**src/rtl/xspi_sb_pkg.sv**
```systemverilog
// Shared definitions for the xSPI 8S link scoreboard: verdict codes, default
// opcodes and the transaction FSM encoding.
package xspi_sb_pkg;

    typedef enum logic [2:0] {
        CODE_OK              = 3'd0,
        CODE_DATA_MISMATCH   = 3'd1,
        CODE_ADDR_MISS       = 3'd2,
        CODE_CRC_RETRY       = 3'd3,
        CODE_RETRY_EXHAUSTED = 3'd4,
        CODE_OVERRUN         = 3'd5,
        CODE_UNKNOWN_CMD     = 3'd6
    } chk_code_e;

    typedef enum logic [1:0] {
        ST_IDLE   = 2'd0,
        ST_LOOKUP = 2'd1,
        ST_RESP   = 2'd2
    } sb_state_e;

    localparam logic [7:0] CMD_WR_DEF = 8'hA5;
    localparam logic [7:0] CMD_RD_DEF = 8'hFF;

endpackage

```
**src/rtl/xspi_sb_shadow_table.sv**
```systemverilog
// Associative shadow table: parallel address lookup, lowest-free allocation and
// round-robin replacement once every entry is valid.
module xspi_sb_shadow_table #(
    parameter int unsigned DATA_W = 64,
    parameter int unsigned ADDR_W = 48,
    parameter int unsigned DEPTH  = 8
) (
    input  logic              clk,
    input  logic              rst_n,
    input  logic [ADDR_W-1:0] lk_addr,
    input  logic              wr_en,
    input  logic [DATA_W-1:0] wr_data,
    output logic              hit,
    output logic [DATA_W-1:0] hit_data,
    output logic              full
);

    localparam int unsigned IDX_W = $clog2(DEPTH);

    logic [DEPTH-1:0]  valid_r;
    logic [ADDR_W-1:0] addr_r [DEPTH];
    logic [DATA_W-1:0] data_r [DEPTH];
    logic [IDX_W-1:0]  ptr_r;

    logic              hit_s;
    logic [IDX_W-1:0]  hit_idx_s;
    logic              free_any_s;
    logic [IDX_W-1:0]  free_idx_s;
    logic [IDX_W-1:0]  wr_idx_s;
    logic              evict_s;

    // Compare every valid entry against the lookup address at once.
    always_comb begin
        hit_s     = 1'b0;
        hit_idx_s = '0;
        for (int i = 0; i < int'(DEPTH); i++) begin
            if (valid_r[i] && (addr_r[i] == lk_addr) && !hit_s) begin
                hit_s     = 1'b1;
                hit_idx_s = IDX_W'(i);
            end else begin
                hit_s     = hit_s;
            end
        end
    end

    // Priority encoder: scanning downwards leaves the lowest free index.
    always_comb begin
        free_idx_s = '0;
        for (int i = int'(DEPTH) - 1; i >= 0; i--) begin
            if (!valid_r[i]) begin
                free_idx_s = IDX_W'(i);
            end else begin
                free_idx_s = free_idx_s;
            end
        end
    end

    assign free_any_s = ~(&valid_r);
    assign evict_s    = wr_en && !hit_s && !free_any_s;

    // Write target: existing entry, else a free slot, else the victim pointer.
    always_comb begin
        if (hit_s) begin
            wr_idx_s = hit_idx_s;
        end else if (free_any_s) begin
            wr_idx_s = free_idx_s;
        end else begin
            wr_idx_s = ptr_r;
        end
    end

    // Valid bits and replacement pointer; the pointer wraps as DEPTH is a power of two.
    always_ff @(posedge clk) begin
        if (!rst_n) begin
            valid_r <= '0;
            ptr_r   <= '0;
        end else begin
            if (wr_en) begin
                valid_r[wr_idx_s] <= 1'b1;
            end
            if (evict_s) begin
                ptr_r <= ptr_r + IDX_W'(1);
            end
        end
    end

    // Payload storage is qualified by the valid bits and needs no reset.
    always_ff @(posedge clk) begin
        if (wr_en) begin
            addr_r[wr_idx_s] <= lk_addr;
            data_r[wr_idx_s] <= wr_data;
        end
    end

    assign hit      = hit_s;
    assign hit_data = data_r[hit_idx_s];
    assign full     = ~free_any_s;

endmodule

```
**src/rtl/xspi_scoreboard.sv**
```systemverilog
// Synthesizable scoreboard for the xSPI 8S CRC/retransmission link.
// Define XSPI_SB_MISMATCH_MASK_EN to add the per-byte mismatch_mask output.
module xspi_scoreboard
    import xspi_sb_pkg::*;
#(
    parameter int unsigned DATA_W    = 64,
    parameter int unsigned ADDR_W    = 48,
    parameter int unsigned DEPTH     = 8,
    parameter int unsigned CNT_W     = 16,
    parameter logic [7:0]  CMD_WR    = CMD_WR_DEF,
    parameter logic [7:0]  CMD_RD    = CMD_RD_DEF,
    parameter int unsigned MAX_RETRY = 3
) (
    input  logic              clk,
    input  logic              rst_n,
    input  logic              clear,
    input  logic              done,
    input  logic [7:0]        command,
    input  logic [ADDR_W-1:0] address,
    input  logic [DATA_W-1:0] wr_data,
    input  logic [DATA_W-1:0] rd_data,
    input  logic              crc_ca_error_slave,
    input  logic              crc_data_error_slave,
    input  logic              crc_data_error_master,
    output logic              chk_valid,
    output logic              chk_pass,
    output logic [2:0]        chk_code,
    output logic [CNT_W-1:0]  pass_cnt,
    output logic [CNT_W-1:0]  fail_cnt,
    output logic [CNT_W-1:0]  crc_err_cnt,
    output logic [CNT_W-1:0]  recovered_cnt,
    output logic              table_full,
    output logic              sticky_fail
`ifdef XSPI_SB_MISMATCH_MASK_EN
    ,
    output logic [DATA_W/8-1:0] mismatch_mask
`endif
);

    localparam int unsigned RUN_W = $clog2(MAX_RETRY + 2);

    function automatic logic [CNT_W-1:0] sat_inc(input logic [CNT_W-1:0] v);
        if (&v) begin
            return v;
        end else begin
            return v + CNT_W'(1);
        end
    endfunction

    sb_state_e         state_r, state_nxt_s;
    logic              capture_s, lookup_s, resp_s;
    logic [7:0]        cmd_r;
    logic [ADDR_W-1:0] addr_r;
    logic [DATA_W-1:0] data_r;
    logic              err_ca_r, err_ds_r, err_dm_r;
    logic              ovr_pend_r, ovr_issue_s;
    logic [RUN_W-1:0]  run_r, run_nxt_s, run_new_s;
    logic [ADDR_W-1:0] raddr_r, raddr_nxt_s;
    logic              hit_s, full_s, tbl_wr_s;
    logic [DATA_W-1:0] hit_data_s;
    chk_code_e         v_code_s;
    logic              v_pass_s, v_fail_s, v_crc_s, v_rec_s;
    logic              is_wr_s, is_rd_s, err_s, same_s;
    logic              pass_ev_s, fail_ev_s, crc_ev_s, rec_ev_s;

    // FSM state register.
    always_ff @(posedge clk) begin
        if (!rst_n) begin
            state_r <= ST_IDLE;
        end else begin
            state_r <= state_nxt_s;
        end
    end

    // FSM next-state logic.
    always_comb begin
        case (state_r)
            ST_IDLE:   state_nxt_s = done ? ST_LOOKUP : ST_IDLE;
            ST_LOOKUP: state_nxt_s = ST_RESP;
            ST_RESP:   state_nxt_s = ST_IDLE;
            default:   state_nxt_s = ST_IDLE;
        endcase
    end

    // FSM output decode.
    always_comb begin
        capture_s = (state_r == ST_IDLE) && done;
        lookup_s  = (state_r == ST_LOOKUP);
        resp_s    = (state_r == ST_RESP);
    end

    // Capture the completed transaction; the data source follows the opcode.
    always_ff @(posedge clk) begin
        if (!rst_n) begin
            cmd_r    <= 8'h00;
            addr_r   <= '0;
            data_r   <= '0;
            err_ca_r <= 1'b0;
            err_ds_r <= 1'b0;
            err_dm_r <= 1'b0;
        end else if (capture_s) begin
            cmd_r    <= command;
            addr_r   <= address;
            data_r   <= (command == CMD_RD) ? rd_data : wr_data;
            err_ca_r <= crc_ca_error_slave;
            err_ds_r <= crc_data_error_slave;
            err_dm_r <= crc_data_error_master;
        end else begin
            cmd_r    <= cmd_r;
        end
    end

    xspi_sb_shadow_table #(
        .DATA_W (DATA_W),
        .ADDR_W (ADDR_W),
        .DEPTH  (DEPTH)
    ) u_table (
        .clk      (clk),
        .rst_n    (rst_n),
        .lk_addr  (addr_r),
        .wr_en    (tbl_wr_s),
        .wr_data  (data_r),
        .hit      (hit_s),
        .hit_data (hit_data_s),
        .full     (full_s)
    );

    assign is_wr_s   = (cmd_r == CMD_WR);
    assign is_rd_s   = (cmd_r == CMD_RD);
    assign err_s     = is_wr_s ? (err_ca_r | err_ds_r) : (err_ca_r | err_dm_r);
    assign same_s    = (addr_r == raddr_r);
    assign run_new_s = same_s ? (run_r + RUN_W'(1)) : RUN_W'(1);

    // Verdict and retry bookkeeping for the captured transaction.
    always_comb begin
        v_code_s    = CODE_OK;
        v_pass_s    = 1'b0;
        v_fail_s    = 1'b0;
        v_crc_s     = 1'b0;
        v_rec_s     = 1'b0;
        run_nxt_s   = run_r;
        raddr_nxt_s = raddr_r;
        tbl_wr_s    = 1'b0;
        if (!is_wr_s && !is_rd_s) begin
            v_code_s = CODE_UNKNOWN_CMD;
            v_fail_s = 1'b1;
        end else if (err_s) begin
            v_crc_s     = 1'b1;
            raddr_nxt_s = addr_r;
            if (run_new_s > RUN_W'(MAX_RETRY)) begin
                v_code_s  = CODE_RETRY_EXHAUSTED;
                v_fail_s  = 1'b1;
                run_nxt_s = '0;
            end else begin
                v_code_s  = CODE_CRC_RETRY;
                run_nxt_s = run_new_s;
            end
        end else begin
            if ((run_r != '0) && same_s) begin
                v_rec_s   = 1'b1;
                run_nxt_s = '0;
            end else begin
                run_nxt_s = run_r;
            end
            if (is_wr_s) begin
                tbl_wr_s = lookup_s;
                v_pass_s = 1'b1;
            end else if (!hit_s) begin
                v_code_s = CODE_ADDR_MISS;
                v_fail_s = 1'b1;
            end else if (hit_data_s == data_r) begin
                v_pass_s = 1'b1;
            end else begin
                v_code_s = CODE_DATA_MISMATCH;
                v_fail_s = 1'b1;
            end
        end
    end

    // A dropped done is reported once, in the cycle after RESP.
    assign ovr_issue_s = resp_s && (ovr_pend_r || done);
    assign pass_ev_s   = lookup_s && v_pass_s;
    assign fail_ev_s   = (lookup_s && v_fail_s) || ovr_issue_s;
    assign crc_ev_s    = lookup_s && v_crc_s;
    assign rec_ev_s    = lookup_s && v_rec_s;

    // Overrun pending flag; later overruns merge into the queued one.
    always_ff @(posedge clk) begin
        if (!rst_n) begin
            ovr_pend_r <= 1'b0;
        end else if (lookup_s && done) begin
            ovr_pend_r <= 1'b1;
        end else if (ovr_issue_s) begin
            ovr_pend_r <= 1'b0;
        end else begin
            ovr_pend_r <= ovr_pend_r;
        end
    end

    // Retry run tracking.
    always_ff @(posedge clk) begin
        if (!rst_n) begin
            run_r   <= '0;
            raddr_r <= '0;
        end else if (lookup_s) begin
            run_r   <= run_nxt_s;
            raddr_r <= raddr_nxt_s;
        end else begin
            run_r   <= run_r;
        end
    end

    // Verdict strobe: transaction verdict on entry to RESP, overrun one cycle later.
    always_ff @(posedge clk) begin
        if (!rst_n) begin
            chk_valid <= 1'b0;
            chk_pass  <= 1'b0;
            chk_code  <= 3'd0;
        end else if (lookup_s) begin
            chk_valid <= 1'b1;
            chk_pass  <= v_pass_s;
            chk_code  <= v_code_s;
        end else if (ovr_issue_s) begin
            chk_valid <= 1'b1;
            chk_pass  <= 1'b0;
            chk_code  <= CODE_OVERRUN;
        end else begin
            chk_valid <= 1'b0;
            chk_pass  <= 1'b0;
            chk_code  <= 3'd0;
        end
    end

    // Saturating statistics and sticky flag; clear overrides a same-cycle event.
    always_ff @(posedge clk) begin
        if (!rst_n || clear) begin
            pass_cnt      <= '0;
            fail_cnt      <= '0;
            crc_err_cnt   <= '0;
            recovered_cnt <= '0;
            sticky_fail   <= 1'b0;
        end else begin
            if (pass_ev_s) pass_cnt <= sat_inc(pass_cnt);
            if (fail_ev_s) fail_cnt <= sat_inc(fail_cnt);
            if (crc_ev_s)  crc_err_cnt <= sat_inc(crc_err_cnt);
            if (rec_ev_s)  recovered_cnt <= sat_inc(recovered_cnt);
            if (fail_ev_s) sticky_fail <= 1'b1;
        end
    end

    assign table_full = full_s;

`ifdef XSPI_SB_MISMATCH_MASK_EN
    localparam int unsigned BYTES = DATA_W / 8;
    logic [BYTES-1:0] mask_s;

    // Byte-wise difference between returned and stored data.
    always_comb begin
        mask_s = '0;
        for (int b = 0; b < int'(BYTES); b++) begin
            mask_s[b] = |(hit_data_s[8*b +: 8] ^ data_r[8*b +: 8]);
        end
    end

    // The mask is only meaningful alongside a DATA_MISMATCH verdict.
    always_ff @(posedge clk) begin
        if (!rst_n) begin
            mismatch_mask <= '0;
        end else if (lookup_s && (v_code_s == CODE_DATA_MISMATCH)) begin
            mismatch_mask <= mask_s;
        end else begin
            mismatch_mask <= '0;
        end
    end
`endif

endmodule

```
**config.mk**
```make
export PLATFORM = ihp-sg13g2
export DESIGN_NAME = xspi_scoreboard
export DESIGN_NICKNAME = d
export VERILOG_FILES = /design/src/rtl/xspi_sb_pkg.sv /design/src/rtl/xspi_sb_shadow_table.sv /design/src/rtl/xspi_scoreboard.sv
export SDC_FILE = /design/constraint.sdc
export NUM_CORES = 2
export LEC_CHECK = 0
export BUFFER_PORTS_ARGS = -buffer_cell sg13g2_buf_4
export CAP_MARGIN = 5
export CORE_AREA = 18 18 403 501
export CTS_CLUSTER_SIZE = 5
export DETAILED_ROUTE_END_ITERATION = 6
export DIE_AREA = 0 0 421 519
export PLACE_DENSITY = 0.8
export SLEW_MARGIN = 5
export SYNTH_ARGS = -nofsm -noshare
export SYNTH_HDL_FRONTEND = slang
export SYNTH_HIERARCHICAL = 1
export SYNTH_SLANG_ARGS = --single-unit
export TNS_END_PERCENT = 1
```
**constraint.sdc**
```tcl
create_clock -name clk -period 4 [get_ports clk]
set_input_delay 0.4 -clock clk [delete_from_list [all_inputs] [get_ports clk]]
set_output_delay 0.4 -clock clk [all_outputs]
set_load 0.02 [all_outputs]
```
## After elaboration in Yosys (flattened, before gate mapping)

Memories as Yosys holds them, arrays and structs flattened.
Index checks and enable logic that the tools add are counted.

- Add/subtract/negate cells: 6
- $lt $le $gt $ge: 3
- Eq/ne operators: 15
- Muxes and demuxes: 68
- Bitwise logic cells: 8
- Reduce and logical (&&, ||, !) cells: 57

Operators with widths:

| kind | number |
|---|---|
| $eq A48 B48 Y1 | 9 |
| $mux W3 | 23 |
| $add A16 B1 Y16 const B | 4 |
| $eq A64 B64 Y1 | 1 |
| $mux W64 | 1 |
| $reduce_and A16 Y1 | 4 |
| $mux W1 | 38 |
| $logic_and A1 B1 Y1 | 27 |
| $eq A8 B8 Y1 const B | 3 |
| $logic_not A1 Y1 | 11 |
| $reduce_and A2 Y1 | 5 |
| $mux W2 | 4 |
| $or A8 B8 Y8 | 1 |
| $reduce_and A8 Y1 | 1 |
| $add A3 B1 Y3 const B | 2 |
| $reduce_and A3 Y1 | 2 |
| $not A1 Y1 | 5 |
| $lt A3 B4 Y1 const B | 1 |
| $pmux W2 S2 | 1 |
| $reduce_bool A2 Y1 | 2 |
| $demux W1 S3 | 1 |
| $ge A3 B1 Y1 const B | 1 |
| $gt A3 B2 Y1 const B | 1 |
| $logic_or A1 B1 Y1 | 3 |
| other kinds (5) | 6 |

- Flip-flop bits (word level): 258
- Memory bits (writable): 896
- Memories kept: 2

Memories:

| name | depth | bits a word | read ports | clocked after memory_dff | write ports | line | text |
|---|---|---|---|---|---|---|---|
| u_table.data_r | 8 | 64 | 1 | 0 | 1 | xspi_sb_shadow_table.sv:22 | `logic [DATA_W-1:0] data_r [DEPTH];` |
| u_table.addr_r | 8 | 48 | 8 | 0 | 1 | xspi_sb_shadow_table.sv:21 | `logic [ADDR_W-1:0] addr_r [DEPTH];` |

## Logic depth before layout (Yosys ltp)

An unclocked memory read counts as a cell.

- Depth in word-level cells: 35
- Gate-level depth with buffers: 26
- Depth with buffers taken out: 17

## By module

Netlist, hierarchy kept.

Modules (own cells, without submodules):

| module | times used | cells each | area each (µm²) |
|---|---|---|---|
| xspi_sb_shadow_table | 1 | 3847 | 85811.0 |
| xspi_scoreboard | 1 | 1488 | 24249.3 |

## Least setup slack after synthesis

No wires, ideal clock.

- Path type: register -> register
- Start: register addr_r[16]
- End: register pass_cnt[5]
- Arrival: 3131 ps
- Data required time: 3878 ps
- Slack: 748 ps
- Stages on the path, launching flop included: 26
- Clock period less this slack: 3252 ps
- Cells stage by stage: dfrbpq_1 buf_8 buf_16 xor2_1 nor4_2 nand4_1 nor4_2 nand2_1 o21ai_1 and3_1 buf_4 or2_1 buf_4 buf_16 buf_8 a221oi_1 nor3_1 xor2_1 nor4_1 nand4_1 nor4_1 a22oi_1 buf_2 buf_8 nor3_1 mux2_1

- Word-level cells in the longest chain between the ends: 33

RTL lines:

| what | line | text |
|---|---|---|
| start, declared | xspi_scoreboard.sv:53 | `logic [ADDR_W-1:0] addr_r;` |
| start signal, assigned | xspi_scoreboard.sv:103 | `addr_r <= address;` |
| $eq A48 B48 Y1 | xspi_sb_shadow_table.sv:37 | `if (valid_r[i] && (addr_r[i] == lk_addr) && !hit_s) begin` |
| $logic_and A1 B1 Y1 | xspi_sb_shadow_table.sv:37 |  |
| $mux W1 | xspi_sb_shadow_table.sv:37 |  |
| $logic_not A1 Y1 | xspi_sb_shadow_table.sv:37 |  |
| $logic_and A1 B1 Y1 | xspi_sb_shadow_table.sv:37 |  |
| $mux W1 | xspi_sb_shadow_table.sv:37 |  |
| $logic_not A1 Y1 | xspi_sb_shadow_table.sv:37 |  |
| $logic_and A1 B1 Y1 | xspi_sb_shadow_table.sv:37 |  |
| [17 not listed] | -- |  |
| net hit_data_s[28] | xspi_scoreboard.sv:60 | `logic [DATA_W-1:0] hit_data_s;` |
| $eq A64 B64 Y1 * | xspi_scoreboard.sv:171 | `end else if (hit_data_s == data_r) begin` |
| $mux W1 * | xspi_scoreboard.sv:171 |  |
| $mux W1 * | xspi_scoreboard.sv:168 | `end else if (!hit_s) begin` |
| $mux W1 * | xspi_scoreboard.sv:165 | `if (is_wr_s) begin` |
| $mux W1 * | xspi_scoreboard.sv:147 | `end else if (err_s) begin` |
| $mux W1 * | xspi_scoreboard.sv:144 | `if (!is_wr_s && !is_rd_s) begin` |
| $logic_and A1 B1 Y1 * | xspi_scoreboard.sv:182 | `assign pass_ev_s = lookup_s && v_pass_s;` |
| $reduce_and A2 Y1 (no source line) * | -- |  |
| end signal, assigned | xspi_scoreboard.sv:243 | `if (pass_ev_s) pass_cnt <= sat_inc(pass_cnt);` |
| end, declared | xspi_scoreboard.sv:28 | `output logic [CNT_W-1:0] pass_cnt,` |

Mark *: on every way through the listed nets, which the timed path passes. The rest lies on a longest branch.
A chain may end at the register's enable or synchronous reset.

## Worst setup path after layout

- Start: register addr_r[27]
- End: register pass_cnt[13]

The elaborated chain is that of the path after synthesis.

==> impl_metrics.toml <==
[sta]
setup_ws_ps = -445
skew_ps = 16.0
finalCritPeriodShare_pct = 111
hold_viol = 0
slew_viol_final = 0
final-setup-viol-count = 35
timing.final.crit_period_ps = 4440
rsz0062_at_grt = "true"
max_freq_ghz = 0.225
holdWs_ps = 158
drv_fanout = 1
relSlewSlack_pct = 69.0
tightest_slew_ps = 777

[placed_design]
place_area_sq_um = 124000
hpwl_microns = 201000
dp_cells = 7201
gp_congestion = 0.535
port_buffers = 261

[setup_path]
cp.arrival_ps = 4720
rrSetupSlack_ps = -440
slowest_delay_ps = 330
cp_top_family = "simple AND/OR/NAND/NOR gates"
critPathMaxFanout = 8
end_kind = "register"
ff2ff_path_depth = 27
path_class = "reg2reg"
r2r_end = "pass_cnt[13]"
r2r-start = "addr_r[27]"
cp_slowest_cell = "nor4_2"
required_ps = 4270
crit_buf_inv = 11
startpoint_type = "register"

[die]
ios = 262
num_tap_cells = 0
num_rows = 127
die_h_microns = 519
design.core.area_sq_um = 185000
initial_core_util_pct = 59.6
die_x_microns = 421
dieArea_sq_um = 218000

[power]
combPwrFrac_pct = 4.4
max-vdd-ir-drop_mv = 5.61
powerDensity_nw_per_um2 = 240
p_int_mw = 28.5
p_seq_share_pct = 46.2
p_clk_share_pct = 49.4
power.switching_mw = 5.72
swShare_pct = 16.7
p_leak_nw = 3990

[clock_network]
clock_path_buffers = 4
cts_buffers = 312
clkSinkCount = 1153
clkLatencyLatePin_ps = 430
cts-root-buf = "buf_16"
htreeDepth = 6
cts_tree = "built"
clkTransAtPathRegs_ps = 20

[finish]
final-instance-count-excl-fill = 7655
n_antenna_cell = 0
num-nets-final = 7822
multi_input_area_sq_um = 46300
seq_area_sq_um = 56500
num-fill-cells = 6349
drive_gt1_share_pct = 15.5
syn_to_final_growth_pct = 29.5
fin_area_sq_um = 143000

[run_status]
status = "finished, violations left"
violations = "fanout limit, setup timing"

[detailed_routing]
wl_metal3_microns = 101000
avgRoutedWirePerCell_microns = 36.6
firstDrtPassIters = 5
routed_wl_microns = 280000
route.detailed.drc = 0
vias = 51700
drt-vias-per-instance = 6.75
wirelength_metal2_microns = 145000
ant_nets = 0
metal4WireLength_microns = 33600
first_iter_violations = 4523

[min_path]
hp-start = "address[20]"
whs_path_depth = 3
min_to = "addr_r[20]"
hold_path.class = "in2reg"

[synth]
netlist_top_cells_count = "dfrbpq_1, mux2_1, o21ai_1"
synth_cell_type_count = 38
synth_top_area_share_pct = 51.3
ys.warnings.count = 4
synth_seq_cells = 1153
syn_avg_cell_area_sq_um = 20.6
yosysMostFrequentCell = "dfrbpq_1"
yosysTopAreaCell = "dfrbpq_1"
netlist_instances = 5335
yosysSeqAreaShare_pct = 51.3
synth_area_leaders = "dfrbpq_1, mux2_1, xnor2_1"
syn-cell-area_sq_um = 110000
ys.flop_type = "dfrbpq_1"

[global_routing]
grt_pass1_wl_microns = 402000
grt_pass1_vias = 49700
grt_max_degree = 17
antenna_found_initial = 1
grtUsageTotal_pct = 15.8
gr-total-overflow = 0

[job]
maxCapViolCount = 0
registers in the layout, summed over array words and instances, names as in the netlist, 2 cells and up:
register / cells
recovered_cnt: 16
u_table/ptr_r: 3
raddr_r: 48
u_table/addr_r: 384
pass_cnt: 16
u_table/data_r: 512
state_r: 2
addr_r: 48
u_table/valid_r: 8
data_r: 64
crc_err_cnt: 16
fail_cnt: 16
run_r: 2
chk_code: 3
cmd_r: 8
worst max path at each step:
stage                     from      endpoint  slack, ps  cells past startpoint
CTS                 addr_r[23]   pass_cnt[9]       -290                     28
finish              addr_r[27]  pass_cnt[13]       -440                     27
detailed placement  addr_r[15]   pass_cnt[5]       -980                     26
floorplan           addr_r[16]   pass_cnt[5]        750                     25
global route        addr_r[27]  pass_cnt[13]       -790                     28
global placement    addr_r[23]   pass_cnt[6]       -930                     27
layout make-up:
cell class / count / share of cell area (%)
repair buffers: 1346 / 11.0
multi-input cells: 3591 / 32.5
clock inverters: 1 / 0.00509
inverters: 74 / 0.284
clock buffers: 337 / 10.7
tie cells: 1153 / 5.87
flip-flops and latches: 1153 / 39.7
what timing repair did:
action / 4_1_cts / 5_1_grt
resized for setup: 215 / 104
setup buffers: 74 / 52
hold buffers: 0 / 0
pin swaps: 89 / 81
setup endpoints to repair: 35 / 939
stage by stage:
stage               power, mW  TNS, ps  util, %  setup WS (ps)
global route             34.8   -37180     77.2           -786
floorplan                16.7        0        -            748
global placement         17.3   -30080     67.5           -933
finish                   34.3   -13110     77.2           -445
CTS                      34.1   -14600     76.7           -288
detailed placement       17.3   -31880     67.5           -980
logic make-up after synthesis:
kind of cell    synth area share, %
compound gates                 5.78
buf+inv                        7.21
simple gates                   13.6
flops                          51.3
xor+xnor                       5.84
other cells                  0.0132
mux                            16.3
metal layers:
layer / up-vias / global-route usage, % / part of all wire (%)
Metal1: 23500 / - / -
Metal2: 24700 / 41.9 / 52
Metal3: 3428 / 20.6 / 36
Metal4: 70 / 3.27 / 12
Metal5: - / 0 / 0.14
power by group through the flow:
| stage | Combinational [mW] | Clock [mW] | Sequential [mW] |
|---|---|---|---|
| 2_1_floorplan | 0.805 | 0 | 15.9 |
| 3_3_place_gp | 1.33 | 0 | 15.9 |
| 3_5_place_dp | 1.34 | 0 | 15.9 |
| 4_1_cts | 1.41 | 16.8 | 15.8 |
| 5_1_grt | 1.61 | 17.4 | 15.8 |
| 6_report | 1.50 | 16.9 | 15.8 |
layout by cell type (no fill, tap or decap), types with 11 or more instances in the layout:
| cell | n |
|---|---|
| tiehi | 1153 |
| buf_16 | 356 |
| buf_8 | 131 |
| xor2_1 | 203 |
| mux2_1 | 988 |
| a221oi_1 | 135 |
| nor3_2 | 20 |
| nand3b_1 | 75 |
| buf_2 | 203 |
| nor4_2 | 51 |
| nand3_1 | 202 |
| nor2b_1 | 204 |
| and2_1 | 73 |
| buf_1 | 630 |
| o21ai_1 | 258 |
| xnor2_1 | 240 |
| a21oi_2 | 17 |
| and3_1 | 11 |
| nand4_1 | 204 |
| nor4_1 | 114 |
| and4_1 | 25 |
| buf_4 | 363 |
| a22oi_1 | 80 |
| or3_1 | 14 |
| nand2b_1 | 70 |
| nand2_1 | 146 |
| a21oi_1 | 97 |
| inv_1 | 73 |
| nor2_1 | 216 |
| dfrbpq_2 | 20 |
| dfrbpq_1 | 1133 |
| nor3_1 | 98 |
tightest hold or removal path, delay by kind of cell:
family	cells	cell delay, ps
buffers and inverters	1	60
AOI/OAI and AO/OA	1	60
and+or+nand+nor	1	30
No activity file was read; power rests on OpenSTA's default activity.
